## src/rtl/mem_arbiter_if.sv

```systemverilog
`default_nettype none
// ============================================================================
// Module  : mem_arbiter_if
// Brief   : Instruction/data request ports and the shared RAM port of the arbiter.
// Rev     : 1.0
// ============================================================================
interface mem_arbiter_if;
    // Instruction port
    logic        iREN;
    logic [31:0] iaddr;
    logic [31:0] iload;
    logic        iwait;
    // Data port
    logic        dREN;
    logic        dWEN;
    logic [31:0] daddr;
    logic [31:0] dstore;
    logic [31:0] dload;
    logic        dwait;
    // RAM port; ramstate: 0 FREE, 1 BUSY, 2 ACCESS, 3 ERROR
    logic        ramREN;
    logic        ramWEN;
    logic [31:0] ramaddr;
    logic [31:0] ramstore;
    logic [31:0] ramload;
    logic [1:0]  ramstate;

    // Arbiter view: answers the requesters and drives the RAM.
    modport slave (
        input  iREN, iaddr, dREN, dWEN, daddr, dstore, ramload, ramstate,
        output iload, iwait, dload, dwait, ramREN, ramWEN, ramaddr, ramstore
    );

    // Environment view: the requesters plus the RAM model.
    modport master (
        output iREN, iaddr, dREN, dWEN, daddr, dstore, ramload, ramstate,
        input  iload, iwait, dload, dwait, ramREN, ramWEN, ramaddr, ramstore
    );
endinterface
`default_nettype wire

```

## src/rtl/mem_arbiter.sv

```systemverilog
`default_nettype none
// ============================================================================
// Module  : mem_arbiter
// Brief   : Two-port (instruction/data) arbiter onto one RAM, data-priority;
//           optional starvation guard enabled by macro ARB_STARVE_GUARD_EN.
// Rev     : 1.0
// ============================================================================
module mem_arbiter #(
    parameter int STARVE_LIMIT = 4
) (
    input  wire logic     CLK,
    input  wire logic     nRST,
    mem_arbiter_if.slave  bus
);

    localparam logic [1:0] RAM_ACCESS = 2'd2;

    typedef enum logic [1:0] {
        IDLE  = 2'd0,
        DATA  = 2'd1,
        INSTR = 2'd2
    } state_t;

    state_t state_q;
    state_t state_d;
    logic   data_req;
    logic   ram_done;
    logic   instr_first;

    if (STARVE_LIMIT < 1) begin : g_limit_check
        $error("mem_arbiter: STARVE_LIMIT must be at least 1");
    end

    assign data_req = bus.dREN | bus.dWEN;
    assign ram_done = (bus.ramstate == RAM_ACCESS);

`ifdef ARB_STARVE_GUARD_EN
    localparam int               CNT_W   = $clog2(STARVE_LIMIT + 1);
    localparam logic [CNT_W-1:0] CNT_MAX = CNT_W'(STARVE_LIMIT);

    logic [CNT_W-1:0] starve_q;
    logic [CNT_W-1:0] starve_d;

    // Once the data port has won STARVE_LIMIT grants in a row, a waiting fetch goes first.
    assign instr_first = bus.iREN && (starve_q == CNT_MAX);

    always_comb begin
        starve_d = starve_q;
        if (!bus.iREN || (state_q == IDLE && state_d == INSTR)) begin
            starve_d = '0;
        end else if (state_q == IDLE && state_d == DATA && starve_q != CNT_MAX) begin
            starve_d = starve_q + 1'b1;
        end
    end
`else
    assign instr_first = 1'b0;
`endif

    always_comb begin
        state_d = state_q;
        case (state_q)
            IDLE: begin
                if (instr_first) begin
                    state_d = INSTR;
                end else if (data_req) begin
                    state_d = DATA;
                end else if (bus.iREN) begin
                    state_d = INSTR;
                end
            end
            // A withdrawn request ends the grant just like a completed one.
            DATA: begin
                if (!data_req || ram_done) begin
                    state_d = IDLE;
                end
            end
            INSTR: begin
                if (!bus.iREN || ram_done) begin
                    state_d = IDLE;
                end
            end
            default: state_d = IDLE;
        endcase
    end

    always_ff @(posedge CLK or negedge nRST) begin
        if (!nRST) begin
            state_q  <= IDLE;
`ifdef ARB_STARVE_GUARD_EN
            starve_q <= '0;
`endif
        end else begin
            state_q  <= state_d;
`ifdef ARB_STARVE_GUARD_EN
            starve_q <= starve_d;
`endif
        end
    end

    // RAM controls decode straight from the registered state so that reset clears
    // them without a clock and a dropped request removes its strobe in the same cycle.
    always_comb begin
        bus.ramREN   = 1'b0;
        bus.ramWEN   = 1'b0;
        bus.ramaddr  = '0;
        bus.ramstore = '0;
        case (state_q)
            DATA: begin
                bus.ramaddr  = bus.daddr;
                bus.ramstore = bus.dstore;
                bus.ramWEN   = bus.dWEN;
                bus.ramREN   = bus.dREN & ~bus.dWEN;
            end
            INSTR: begin
                bus.ramaddr  = bus.iaddr;
                bus.ramREN   = bus.iREN;
            end
            default: begin
            end
        endcase
    end

    assign bus.iload = bus.ramload;
    assign bus.dload = bus.ramload;
    assign bus.dwait = data_req & ~((state_q == DATA) & ram_done);
    assign bus.iwait = bus.iREN & ~((state_q == INSTR) & ram_done);

endmodule
`default_nettype wire

```

## src/flat_wrapper.sv

```systemverilog
// flat-port wrapper written by rule: the top's interface ports become plain ports
module mem_arbiter_flat 
#(
    parameter int STARVE_LIMIT = 4
)
  (CLK, nRST, bus_iREN, bus_iaddr, bus_dREN, bus_dWEN, bus_daddr, bus_dstore, bus_ramload, bus_ramstate, bus_iload, bus_iwait, bus_dload, bus_dwait, bus_ramREN, bus_ramWEN, bus_ramaddr, bus_ramstore);
  mem_arbiter_if bus_i ();
  input  wire logic CLK;
  input  wire logic nRST;
  input wire logic [$bits(bus_i.iREN)-1:0] bus_iREN;
  input wire logic [$bits(bus_i.iaddr)-1:0] bus_iaddr;
  input wire logic [$bits(bus_i.dREN)-1:0] bus_dREN;
  input wire logic [$bits(bus_i.dWEN)-1:0] bus_dWEN;
  input wire logic [$bits(bus_i.daddr)-1:0] bus_daddr;
  input wire logic [$bits(bus_i.dstore)-1:0] bus_dstore;
  input wire logic [$bits(bus_i.ramload)-1:0] bus_ramload;
  input wire logic [$bits(bus_i.ramstate)-1:0] bus_ramstate;
  output wire logic [$bits(bus_i.iload)-1:0] bus_iload;
  output wire logic [$bits(bus_i.iwait)-1:0] bus_iwait;
  output wire logic [$bits(bus_i.dload)-1:0] bus_dload;
  output wire logic [$bits(bus_i.dwait)-1:0] bus_dwait;
  output wire logic [$bits(bus_i.ramREN)-1:0] bus_ramREN;
  output wire logic [$bits(bus_i.ramWEN)-1:0] bus_ramWEN;
  output wire logic [$bits(bus_i.ramaddr)-1:0] bus_ramaddr;
  output wire logic [$bits(bus_i.ramstore)-1:0] bus_ramstore;
  assign bus_i.iREN = bus_iREN;
  assign bus_i.iaddr = bus_iaddr;
  assign bus_i.dREN = bus_dREN;
  assign bus_i.dWEN = bus_dWEN;
  assign bus_i.daddr = bus_daddr;
  assign bus_i.dstore = bus_dstore;
  assign bus_i.ramload = bus_ramload;
  assign bus_i.ramstate = bus_ramstate;
  assign bus_iload = bus_i.iload;
  assign bus_iwait = bus_i.iwait;
  assign bus_dload = bus_i.dload;
  assign bus_dwait = bus_i.dwait;
  assign bus_ramREN = bus_i.ramREN;
  assign bus_ramWEN = bus_i.ramWEN;
  assign bus_ramaddr = bus_i.ramaddr;
  assign bus_ramstore = bus_i.ramstore;
  mem_arbiter #(.STARVE_LIMIT(STARVE_LIMIT)) u_core (.CLK(CLK), .nRST(nRST), .bus(bus_i));
endmodule
```

## config.mk

```make
export PLATFORM = asap7
export DESIGN_NAME = mem_arbiter_flat
export DESIGN_NICKNAME = d
export VERILOG_FILES = /design/src/rtl/mem_arbiter_if.sv /design/src/rtl/mem_arbiter.sv /design/src/flat_wrapper.sv
export SDC_FILE = /design/constraint.sdc
export NUM_CORES = 1
export LEC_CHECK = 0
export ABC_AREA = 0
export BUFFER_PORTS_ARGS = -buffer_cell BUFx3_ASAP7_75t_R
export CAP_MARGIN = 10
export CORE_AREA = 0.5 0.5 8.8 9
export CORNER = TC
export DETAILED_ROUTE_END_ITERATION = 8
export DIE_AREA = 0 0 9.3 9.5
export GPL_ROUTABILITY_DRIVEN = 0
export PLACE_DENSITY = 0.81
export SYNTH_ARGS = -nofsm -noshare
export SYNTH_HDL_FRONTEND = slang
export SYNTH_SLANG_ARGS = --single-unit
```

## constraint.sdc

```tcl
# times in ps, capacitances in fF
create_clock -name CLK -period 178 [get_ports CLK]
set_input_delay 0 -clock CLK [delete_from_list [all_inputs] [get_ports CLK]]
set_output_delay 0 -clock CLK [all_outputs]
set_load 5 [all_outputs]
```

==> results.md, run 1 <==
* Largest regs: u_core.state_q x2
* Stages on worst setup path at 4
* Prevailing post-synth register cell: DFFASRHQNx1
* Final Cycle Share at 124.6%
* WP data arrival at 222 ps
* Bufs on Longest Clock Path at 2
* Final ANT Viol Nets at 0
* Cells after Synth at 162
* Worst path bufs/invs at 3
* Pwr Density at 10910 nW/um^2
* Reg2reg setup slack at 4 ps
* Setup CP Type: reg2out
* TritonRoute pass-1 iters at 3
* Max reg flops at 2
* Ys async rst share at 100.0%
* RSZ-0062 raised after global routing: true
* Vias at 2021
* Footprint of the multi-input gates at 9.287 um^2
* Starting Density at 23.13%
* Synth Warn # at 1
* Final nets at 411
* DIE WIDTH at 9.300 um
* Setup ws final at -43.82 ps
* Remaining Overflow, GRT at 0
* Worst-Margin Slew at 52.30 ps
* Total negative slack at -2534 ps
* CTS HTree Levels at 1
* HP Class: in2out
* Largest net degree at the start of global routing at 38
* Sequential share of the synthesized area at 4.771%
* Post-layout minimum cycle time at 221.8 ps
* Overall power at 0.3400 mW
* CP max stage delay at 74 ps
* Syn avg cell area at 0.09810 um^2
* Crit path max fanout at 34
* Leakage at 35.02 nW
* CTS root buffer: BUFx2
* Largest cells by area after synthesis: BUFx2 (31%), AO22x2 (28%), AND3x1 (18%), DFFASRHQNx1 (4.8%), BUFx6f (2.8%)
* Final setup vio count at 68
* Final core utilization at 45.35%
* Tightest slew margin relative to the limit at 83.66%
* CTS tree: done
* Post-synth top area share at 30.73%
* Worst reg2reg path depth at 4
* FILL cells at 340
* Failing checks: setup timing
* F_max at 4.508 GHz
* Register area at 0.7582 um^2
* Worst Path Required at 178 ps
* Clock latency on the worst-skew pair at 33 ps
* Flops & latches, synth at 2
* CP top delay family: flip-flops
* Share of post-route cells with drive strength above 1 at 83.94%
* Maximum vdd drop at 1.584 mV
* Pins Over Slew Limit at 0
* I/O pin total at 267
* Routed wire per std cell at 1.789 um
* Fin area at 31.16 um^2
* Fin. Hold Viols at 0
* Setup crit start: u_core.state_q[0]$_DFFE_PN0P_
* Post-CTS Setup Inserts at 0
* Via/cell ratio at 6.015
* Total track usage at 7.347%
* Vias in the first global route at 1936
* Synth top cells by count: BUFx2 (67), AND3x1 (33), AO22x2 (30)
* Core box area at 68.70 um^2
* Max-cap viol count at 0
* Post-synth top area cell: BUFx2
* First-pass GRT wire length at 847 um
* Critical Path End Type: output port
* Placed inst area at 27.53 um^2
* Core Rows at 31
* Clock sinks at 2
* M3 Wirelength at 237 um
* Reg with most FFs: u_core.state_q
* WL final at 601 um
* TritonCTS Buffers at 3
* CTS clock-pin slew for the worst setup and hold paths at 7 ps
* Worst reg2reg endpoint: u_core.state_q[1]$_DFFE_PN0P_
* Remaining DRCs at 0
* Port Buffers at 170
* M2 wire length at 196 um
* Pre-CTS setup slack at -12.06 ps
* Ant. Diodes at 0
* DRT iter0 DRCs at 30
* Die area at 88.35 um^2
* Synth unique cells at 19
* Post-Syn Area at 15.89 um^2
* M4 WL post-DR at 100 um
* DP Wirelength at 461.8 um
* FF-to-FF Start: u_core.state_q[1]$_DFFE_PN0P_
* Status: finished, violations left
* Clock skew at 0.8209 ps
* Critical path startpoint category: flip-flop
* Crit-path cells: INVx4, BUFx12f, AND3x1, BUFx3
* Count leader, synth: BUFx2
* Critical path destination: bus_ramstore[6]
* Slowest stage cell on the critical path: DFFASRHQNx1
* Area delta synth->final at 96.06%
* Die height at 9.500 um
-- repair_timing --
action                                 4_1_cts  5_1_grt
hold buffers                                 3        0
pin swaps                                   36        1
resized for setup                           74        8
endpoints found under the hold margin        2        0
cloned                                       1        3
setup endpoints to repair                   69       70
-- how the worst min path moves through the flow --
stage                    startpoint                            end  slack, ps  depth (start not counted)
global placement               nRST  u_core.state_q[1]$_DFFE_PN0P_         -9                          1
finish              bus_ramload[18]                  bus_dload[18]        0.2                          0
detailed placement             nRST  u_core.state_q[1]$_DFFE_PN0P_         -9                          1
global route        bus_ramload[30]                  bus_iload[30]        0.2                          0
floorplan                      nRST  u_core.state_q[0]$_DFFE_PN0P_        -21                          0
CTS                 bus_ramload[18]                  bus_dload[18]        0.1                          0
-- report_power, final --
part           total, mW  switching [mW]  internal (mW)
clock             0.0236         0.00682         0.0168
combinational      0.304           0.139          0.166
sequential        0.0123         0.00142         0.0109
total              0.340           0.147          0.193
-- kinds of logic after synthesis --
| logic type | Yosys count | synth area share, % |
|---|---|---|
| simple gates | 41 | 22.94 |
| buf+inv | 81 | 39.36 |
| compound gates | 37 | 32.66 |
| other cells | 1 | 0.2752 |
| flops | 2 | 4.771 |
-- routing by layer --
metal,track usage (%),share of wire (%)
M4,3.915,17
M7,0,0
M5,4.209,9.7
M6,1.318,1.3
M3,12.92,39
M2,14.47,33
-- metrics by stage --
stage / instances / hold WS, ps
floorplan: 163 / -21.16
CTS: 333 / 0.1487
detailed placement: 326 / -8.708
finish: 336 / 0.1507
global placement: 326 / -8.875
global route: 336 / 0.1707
-- cells in the final DEF (no fill, tap or decap), types with 2 or more instances in the layout --
cell type | netlist | layout
AO22x2 | 30 | 31
BUFx12f | 0 | 4
OA21x2 | 2 | 2
INVx1 | 2 | 2
OA211x2 | 2 | 2
AND3x1 | 33 | 33
AND2x4 | 1 | 3
TIEHIx1 | 1 | 2
DFFASRHQNx1 | 2 | 2
NAND2x1 | 4 | 3
BUFx6f | 3 | 36
BUFx2 | 67 | 6
BUFx3 | 4 | 140
-- cell type report --
type | instances | share of cell area, %
sequential | 2 | 2.433
tie | 2 | 0.2808
timing repair buffer | 183 | 60.22
multi-input combinational | 80 | 29.81
clock buffer | 3 | 0.7019
inverter | 4 | 0.7487
tap | 62 | 5.803
-- worst reg2reg max path, delay by kind of cell (launching register included) --
kind | cells | stage delay, ps
flip-flops | 1 | 65
AND/OR/NAND/NOR | 1 | 10
AO/OA/AOI/OAI | 1 | 26
buffers and inverters | 2 | 55
No activity file was read; power rests on OpenSTA's default activity.
==> inputs of run 2 (changes only) <==
--- a/config.mk
+++ b/config.mk
@@ -13,6 +13,7 @@
 export DETAILED_ROUTE_END_ITERATION = 8
 export DIE_AREA = 0 0 9.3 9.5
 export GPL_ROUTABILITY_DRIVEN = 0
+export GPL_TIMING_DRIVEN = 0
 export PLACE_DENSITY = 0.81
 export SYNTH_ARGS = -nofsm -noshare
 export SYNTH_HDL_FRONTEND = slang
==> run 2 against run 1 <==
Against the previous run: the flow still finishes with violations (setup timing); sequential power down 5%; design area up 35%; clock power about the same; critical path depth up 1; die area unchanged; cell count up 41%; via count up 30%; worst setup slack worse by 0.98 ps; critical path type unchanged.
==> results.md, run 2 (synthesis results as in run 1) <==
* Pwr Density at 10700 nW/um^2
* Final nets at 549
* Max-cap viol count at 0
* WP data arrival at 223 ps
* FF-to-FF Start: u_core.state_q[1]$_DFFE_PN0P_
* FILL cells at 354
* Worst-Margin Slew at 57.39 ps
* DIE WIDTH at 9.300 um
* Total track usage at 10.15%
* Vias in the first global route at 2588
* Worst reg2reg endpoint: u_core.state_q[1]$_DFFE_PN0P_
* Remaining Overflow, GRT at 0
* Leakage at 46.26 nW
* CTS HTree Levels at 1
* Worst Path Required at 178 ps
* M3 Wirelength at 307 um
* Most frequent cells in the layout: BUFx3 (208), BUFx2 (70), BUFx6f (47)
* CTS tree: done
* Most common cell after layout, fill and taps aside: BUFx3
* M4 WL post-DR at 137 um
* WL final at 772 um
* TritonRoute pass-1 iters at 4
* CP max stage delay at 74 ps
* Clock skew at 1.112 ps
* Pins Over Slew Limit at 0
* First-pass GRT wire length at 1167 um
* CTS root buffer: BUFx2
* Starting Density at 23.13%
* Routed wire per std cell at 1.629 um
* CTS clock-pin slew for the worst setup and hold paths at 7 ps
* Via/cell ratio at 5.532
* Fin area at 42.05 um^2
* Maximum vdd drop at 1.788 mV
* Final setup vio count at 69
* Worst reg2reg path depth at 4
* Final Cycle Share at 125.2%
* Cell mode on critical path: BUFx6f
* DRT iter0 DRCs at 15
* Bufs on Longest Clock Path at 2
* Core box area at 68.70 um^2
* Failing checks: setup timing
* Setup CP Type: reg2out
* Placed inst area at 38.21 um^2
* Largest regs: u_core.state_q x2
* Reg2reg setup slack at -8 ps
* Critical Path End Type: output port
* F_max at 4.488 GHz
* Worst path bufs/invs at 3
* Share of post-route cells with drive strength above 1 at 88.83%
* Die height at 9.500 um
* I/O pin total at 267
* Status: finished, violations left
* Area delta synth->final at 164.6%
* Crit path max fanout at 10
* Worst hold margin at 3.921 ps
* Remaining DRCs at 0
* M2 wire length at 243 um
* Vias at 2622
* Crit-path cells: INVx2, AND2x4, BUFx6f, AO22x2, BUFx6f
* Critical path startpoint category: flip-flop
* Fin. Hold Viols at 0
* Max reg flops at 2
* RSZ-0062 raised after global routing: true
* Pre-CTS setup slack at -25.52 ps
* TritonCTS Buffers at 3
* HP Class: in2async
* Reg with most FFs: u_core.state_q
* Clock latency on the worst-skew pair at 33 ps
* Clock sinks at 2
* Final ANT Viol Nets at 0
* Largest net degree at the start of global routing at 11
* Tightest slew margin relative to the limit at 82.07%
* Post-layout minimum cycle time at 222.8 ps
* Setup ws final at -44.80 ps
* Core Rows at 31
* CP top delay family: flip-flops
* Ant. Diodes at 0
* DP Wirelength at 663 um
* Die area at 88.35 um^2
* Slowest stage cell on the critical path: DFFASRHQNx1
* Port Buffers at 234
[run 2: changes by cell type in the layout (fill, tap and decap cells not counted), sizes merged]
cell,change
AND2,-1
BUF,+139
[run 2: per-layer routing]
metal / global-route usage (%) / part of all wire [%] / vias to the layer above
M1: - / - / 1009
M2: 19.93 / 31 / 1167
M3: 18.28 / 40 / 315
M4: 6.679 / 18 / 131
M5: 5.091 / 11 / 0
M6: 0 / 0 / 0
M7: 0 / 0 / -
[run 2: how the worst max path moves through the flow]
stage	startpoint	end	cells after the start
after floorplan	u_core.state_q[0]$_DFFE_PN0P_	bus_ramaddr[10]	3
after global placement	u_core.state_q[0]$_DFFE_PN0P_	bus_ramaddr[25]	4
after detailed placement	u_core.state_q[0]$_DFFE_PN0P_	bus_ramaddr[25]	4
after CTS	u_core.state_q[1]$_DFFE_PN0P_	bus_ramaddr[25]	5
after global routing	u_core.state_q[1]$_DFFE_PN0P_	bus_ramaddr[25]	5
final	u_core.state_q[1]$_DFFE_PN0P_	bus_ramaddr[25]	5
[run 2: cell type report]
cell class	instances	area (um^2)	area share, %
clock buffers	3	0.2187	0.5201
multi-input cells	79	8.981	21.36
repair buffers	245	23.55	56.00
plain buffers	77	6.386	15.19
tie cells	2	0.08748	0.2080
flip-flops and latches	2	0.7582	1.803
well taps	62	1.808	4.300
inverters	4	0.2624	0.6241
[run 2: worst register-to-register path, delay by kind of cell (launching register included)]
| kind | cells | stage delay, ps |
|---|---|---|
| AO/OA/AOI/OAI | 1 | 26 |
| buffers and inverters | 2 | 56 |
| flip-flops | 1 | 76 |
| AND/OR/NAND/NOR | 1 | 10 |
[run 2: stage by stage]
| stage | util, % | cells | TNS, ps | total power, mW |
|---|---|---|---|---|
| 4_1_cts | 60.89 | 472 | -2519 | 0.4489 |
| 5_1_grt | 61.21 | 474 | -3126 | 0.4631 |
| 3_3_place_gp | 55.62 | 459 | -1114 | 0.3820 |
| 3_5_place_dp | 55.62 | 459 | -1194 | 0.3841 |
| 6_report | 61.21 | 474 | -2617 | 0.4501 |
| 2_1_floorplan | - | 163 | 0 | 0.2268 |
[run 2: power by group]
part | total, mW | switching, mW | internal [mW]
logic | 0.415 | 0.194 | 0.220
clock network | 0.0239 | 0.00708 | 0.0168
registers | 0.0117 | 0.000818 | 0.0108
[run 2: what timing repair did]
action                     4_1_cts  5_1_grt
setup buffers                    3        3
gates cloned                     4        0
hold endpoints to repair         2        0
gates resized for setup         88        4
setup endpoints to repair       68       68
hold buffers                     3        0
==> inputs of run 3 (changes only) <==
--- a/config.mk
+++ b/config.mk
@@ -15,6 +15,7 @@
 export GPL_ROUTABILITY_DRIVEN = 0
 export GPL_TIMING_DRIVEN = 0
 export PLACE_DENSITY = 0.81
+export SKIP_LAST_GASP = 1
 export SYNTH_ARGS = -nofsm -noshare
 export SYNTH_HDL_FRONTEND = slang
 export SYNTH_SLANG_ARGS = --single-unit
==> run 3 against run 2 <==
Against the previous run: the run still ends with setup timing unresolved; flip-flop and latch count unchanged; total power shrank 3.2%; cell count up 1.3%; critical endpoint is now bus_ramaddr[28]; sequential power barely moved.
==> results.md, run 3 (synthesis results as in run 1) <==
* Status: finished, violations left
* Failing checks: setup timing
* Pins Over Slew Limit at 0
* Clock latency on the worst-skew pair at 33 ps
* WL final at 777 um
* Post-layout minimum cycle time at 223.0 ps
* Max layer used: M5
* Die area at 88.35 um^2
* Ant. Diodes at 0
* Most frequent cells in the layout: BUFx3 (235), BUFx2 (72), AND3x1 (33)
* M2 wire length at 242 um
* M3 Wirelength at 315 um
* Starting Density at 23.13%
* Clock skew at 1.071 ps
* Worst-Margin Slew at 37.31 ps
* Vias in the first global route at 2616
* Vias at 2656
* Crit path max fanout at 6
* Total track usage at 9.918%
* Die height at 9.500 um
* Area delta synth->final at 161.4%
* Maximum vdd drop at 1.713 mV
* Bufs on Longest Clock Path at 2
* Most common cell after layout, fill and taps aside: BUFx3
* Largest regs: u_core.state_q x2
* RSZ-0062 raised after global routing: true
* Final nets at 555
* Routed wire per std cell at 1.619 um
* Setup ws final at -45.04 ps
* Final core utilization at 60.46%
* CTS tree: done
* First-pass GRT wire length at 1150 um
* Max reg flops at 2
* Port Buffers at 234
* Crit-path cells: BUFx6f, INVx6, AND2x4, BUFx6f, AO22x2, BUFx3
* Critical Path End Type: output port
* WP data arrival at 223 ps
* TritonCTS Buffers at 3
* DP Wirelength at 663 um
* F_max at 4.483 GHz
* Final setup vio count at 70
* CTS clock-pin slew for the worst setup and hold paths at 7 ps
* Cell mode on critical path: BUFx6f
* Fin. Hold Viols at 0
* Leakage at 45.53 nW
* FILL cells at 380
* Worst path bufs/invs at 4
* Tightest slew margin relative to the limit at 88.34%
* TritonRoute pass-1 iters at 4
* DRT iter0 DRCs at 20
* Remaining Overflow, GRT at 0
* M4 WL post-DR at 137 um
* Final ANT Viol Nets at 0
* Remaining DRCs at 0
* Worst hold margin at 3.648 ps
* Fin area at 41.54 um^2
* I/O pin total at 267
* Clock sinks at 2
* Max-cap viol count at 0
* HP Class: in2async
* Core Rows at 31
* Critical path startpoint category: flip-flop
* Placed inst area at 38.21 um^2
* Slowest stage cell on the critical path: DFFASRHQNx1
* Share of post-route cells with drive strength above 1 at 89.00%
* CTS root buffer: BUFx2
* Pwr Density at 10490 nW/um^2
* DIE WIDTH at 9.300 um
* Final Cycle Share at 125.3%
* Core box area at 68.70 um^2
* CTS HTree Levels at 1
* Via/cell ratio at 5.533
* Largest net degree at the start of global routing at 11
* Setup CP Type: reg2out
* CP max stage delay at 59 ps
* Worst Path Required at 178 ps
* CP top delay family: buffers and inverters
* Reg with most FFs: u_core.state_q
==> run 3: timing repair <==
item                       in CTS  in global routing
pin swaps                       0                  1
resized for setup              27                 14
hold endpoints to repair        2                  0
setup endpoints to repair      68                 68
setup buffers                   3                  5
hold buffers                    3                  0
gates cloned                    4                  3
==> run 3: where the power goes <==
group | total [mW] | internal [mW] | leakage, nW | switching [mW]
Combinational | 0.401 | 0.209 | 45.0 | 0.192
Sequential | 0.0114 | 0.0108 | 0.332 | 0.000538
Clock | 0.0238 | 0.0168 | 0.205 | 0.00700
Total | 0.436 | 0.236 | 45.5 | 0.200
==> run 3: routing by layer <==
layer | GRT usage, % | vias up
M7 | 0 | -
M4 | 7.094 | 127
M5 | 5.042 | 0
M1 | - | 1021
M3 | 17.52 | 323
M2 | 19.31 | 1185
M6 | 0 | 0
==> run 3: tightest hold or removal path: stages <==
cell and delay [ps]:
BUFx2 13, BUFx2 16, BUFx3 14, BUFx2 17
==> run 3: cell type report <==
type / instances / area [um^2] / share of cell area, %
Sequential cell: 2 / 0.7582 / 1.825
Clock buffer: 3 / 0.2187 / 0.5265
Tap cell: 62 / 1.808 / 4.352
Multi-Input combinational cell: 79 / 8.981 / 21.62
Timing Repair Buffer: 251 / 22.56 / 54.30
Tie cell: 2 / 0.08748 / 0.2106
Inverter: 4 / 0.2624 / 0.6318
Buffer: 77 / 6.867 / 16.53
==> run 3: stage by stage <==
| step | power (mW) | setup slack (ps) | setup TNS (ps) | std cells |
|---|---|---|---|---|
| 2_1_floorplan | 0.2268 | 2.181 | 0 | 163 |
| 3_3_place_gp | 0.3820 | -24.66 | -1114 | 459 |
| 3_5_place_dp | 0.3841 | -25.52 | -1194 | 459 |
| 4_1_cts | 0.4255 | -45.43 | -2671 | 472 |
| 5_1_grt | 0.4485 | -53.28 | -3113 | 480 |
| 6_report | 0.4359 | -45.04 | -2631 | 480 |
==> run 3: path summary, 6_finish.rpt <==
kind | from | endpoint | slack, ps | cells after the start
min in group CLK | bus_ramstate[1] | u_core.state_q[1]$_DFFE_PN0P_ | 13 | 3
max in group asynchronous | nRST | u_core.state_q[0]$_DFFE_PN0P_ | 160 | 4
setup reg to reg | u_core.state_q[1]$_DFFE_PN0P_ | u_core.state_q[0]$_DFFE_PN0P_ | -8 | 5
setup / recovery | u_core.state_q[0]$_DFFE_PN0P_ | bus_ramaddr[28] | -45 | 6
hold reg to reg | u_core.state_q[0]$_DFFE_PN0P_ | u_core.state_q[0]$_DFFE_PN0P_ | 102 | 2
hold / removal | nRST | u_core.state_q[1]$_DFFE_PN0P_ | 4 | 4
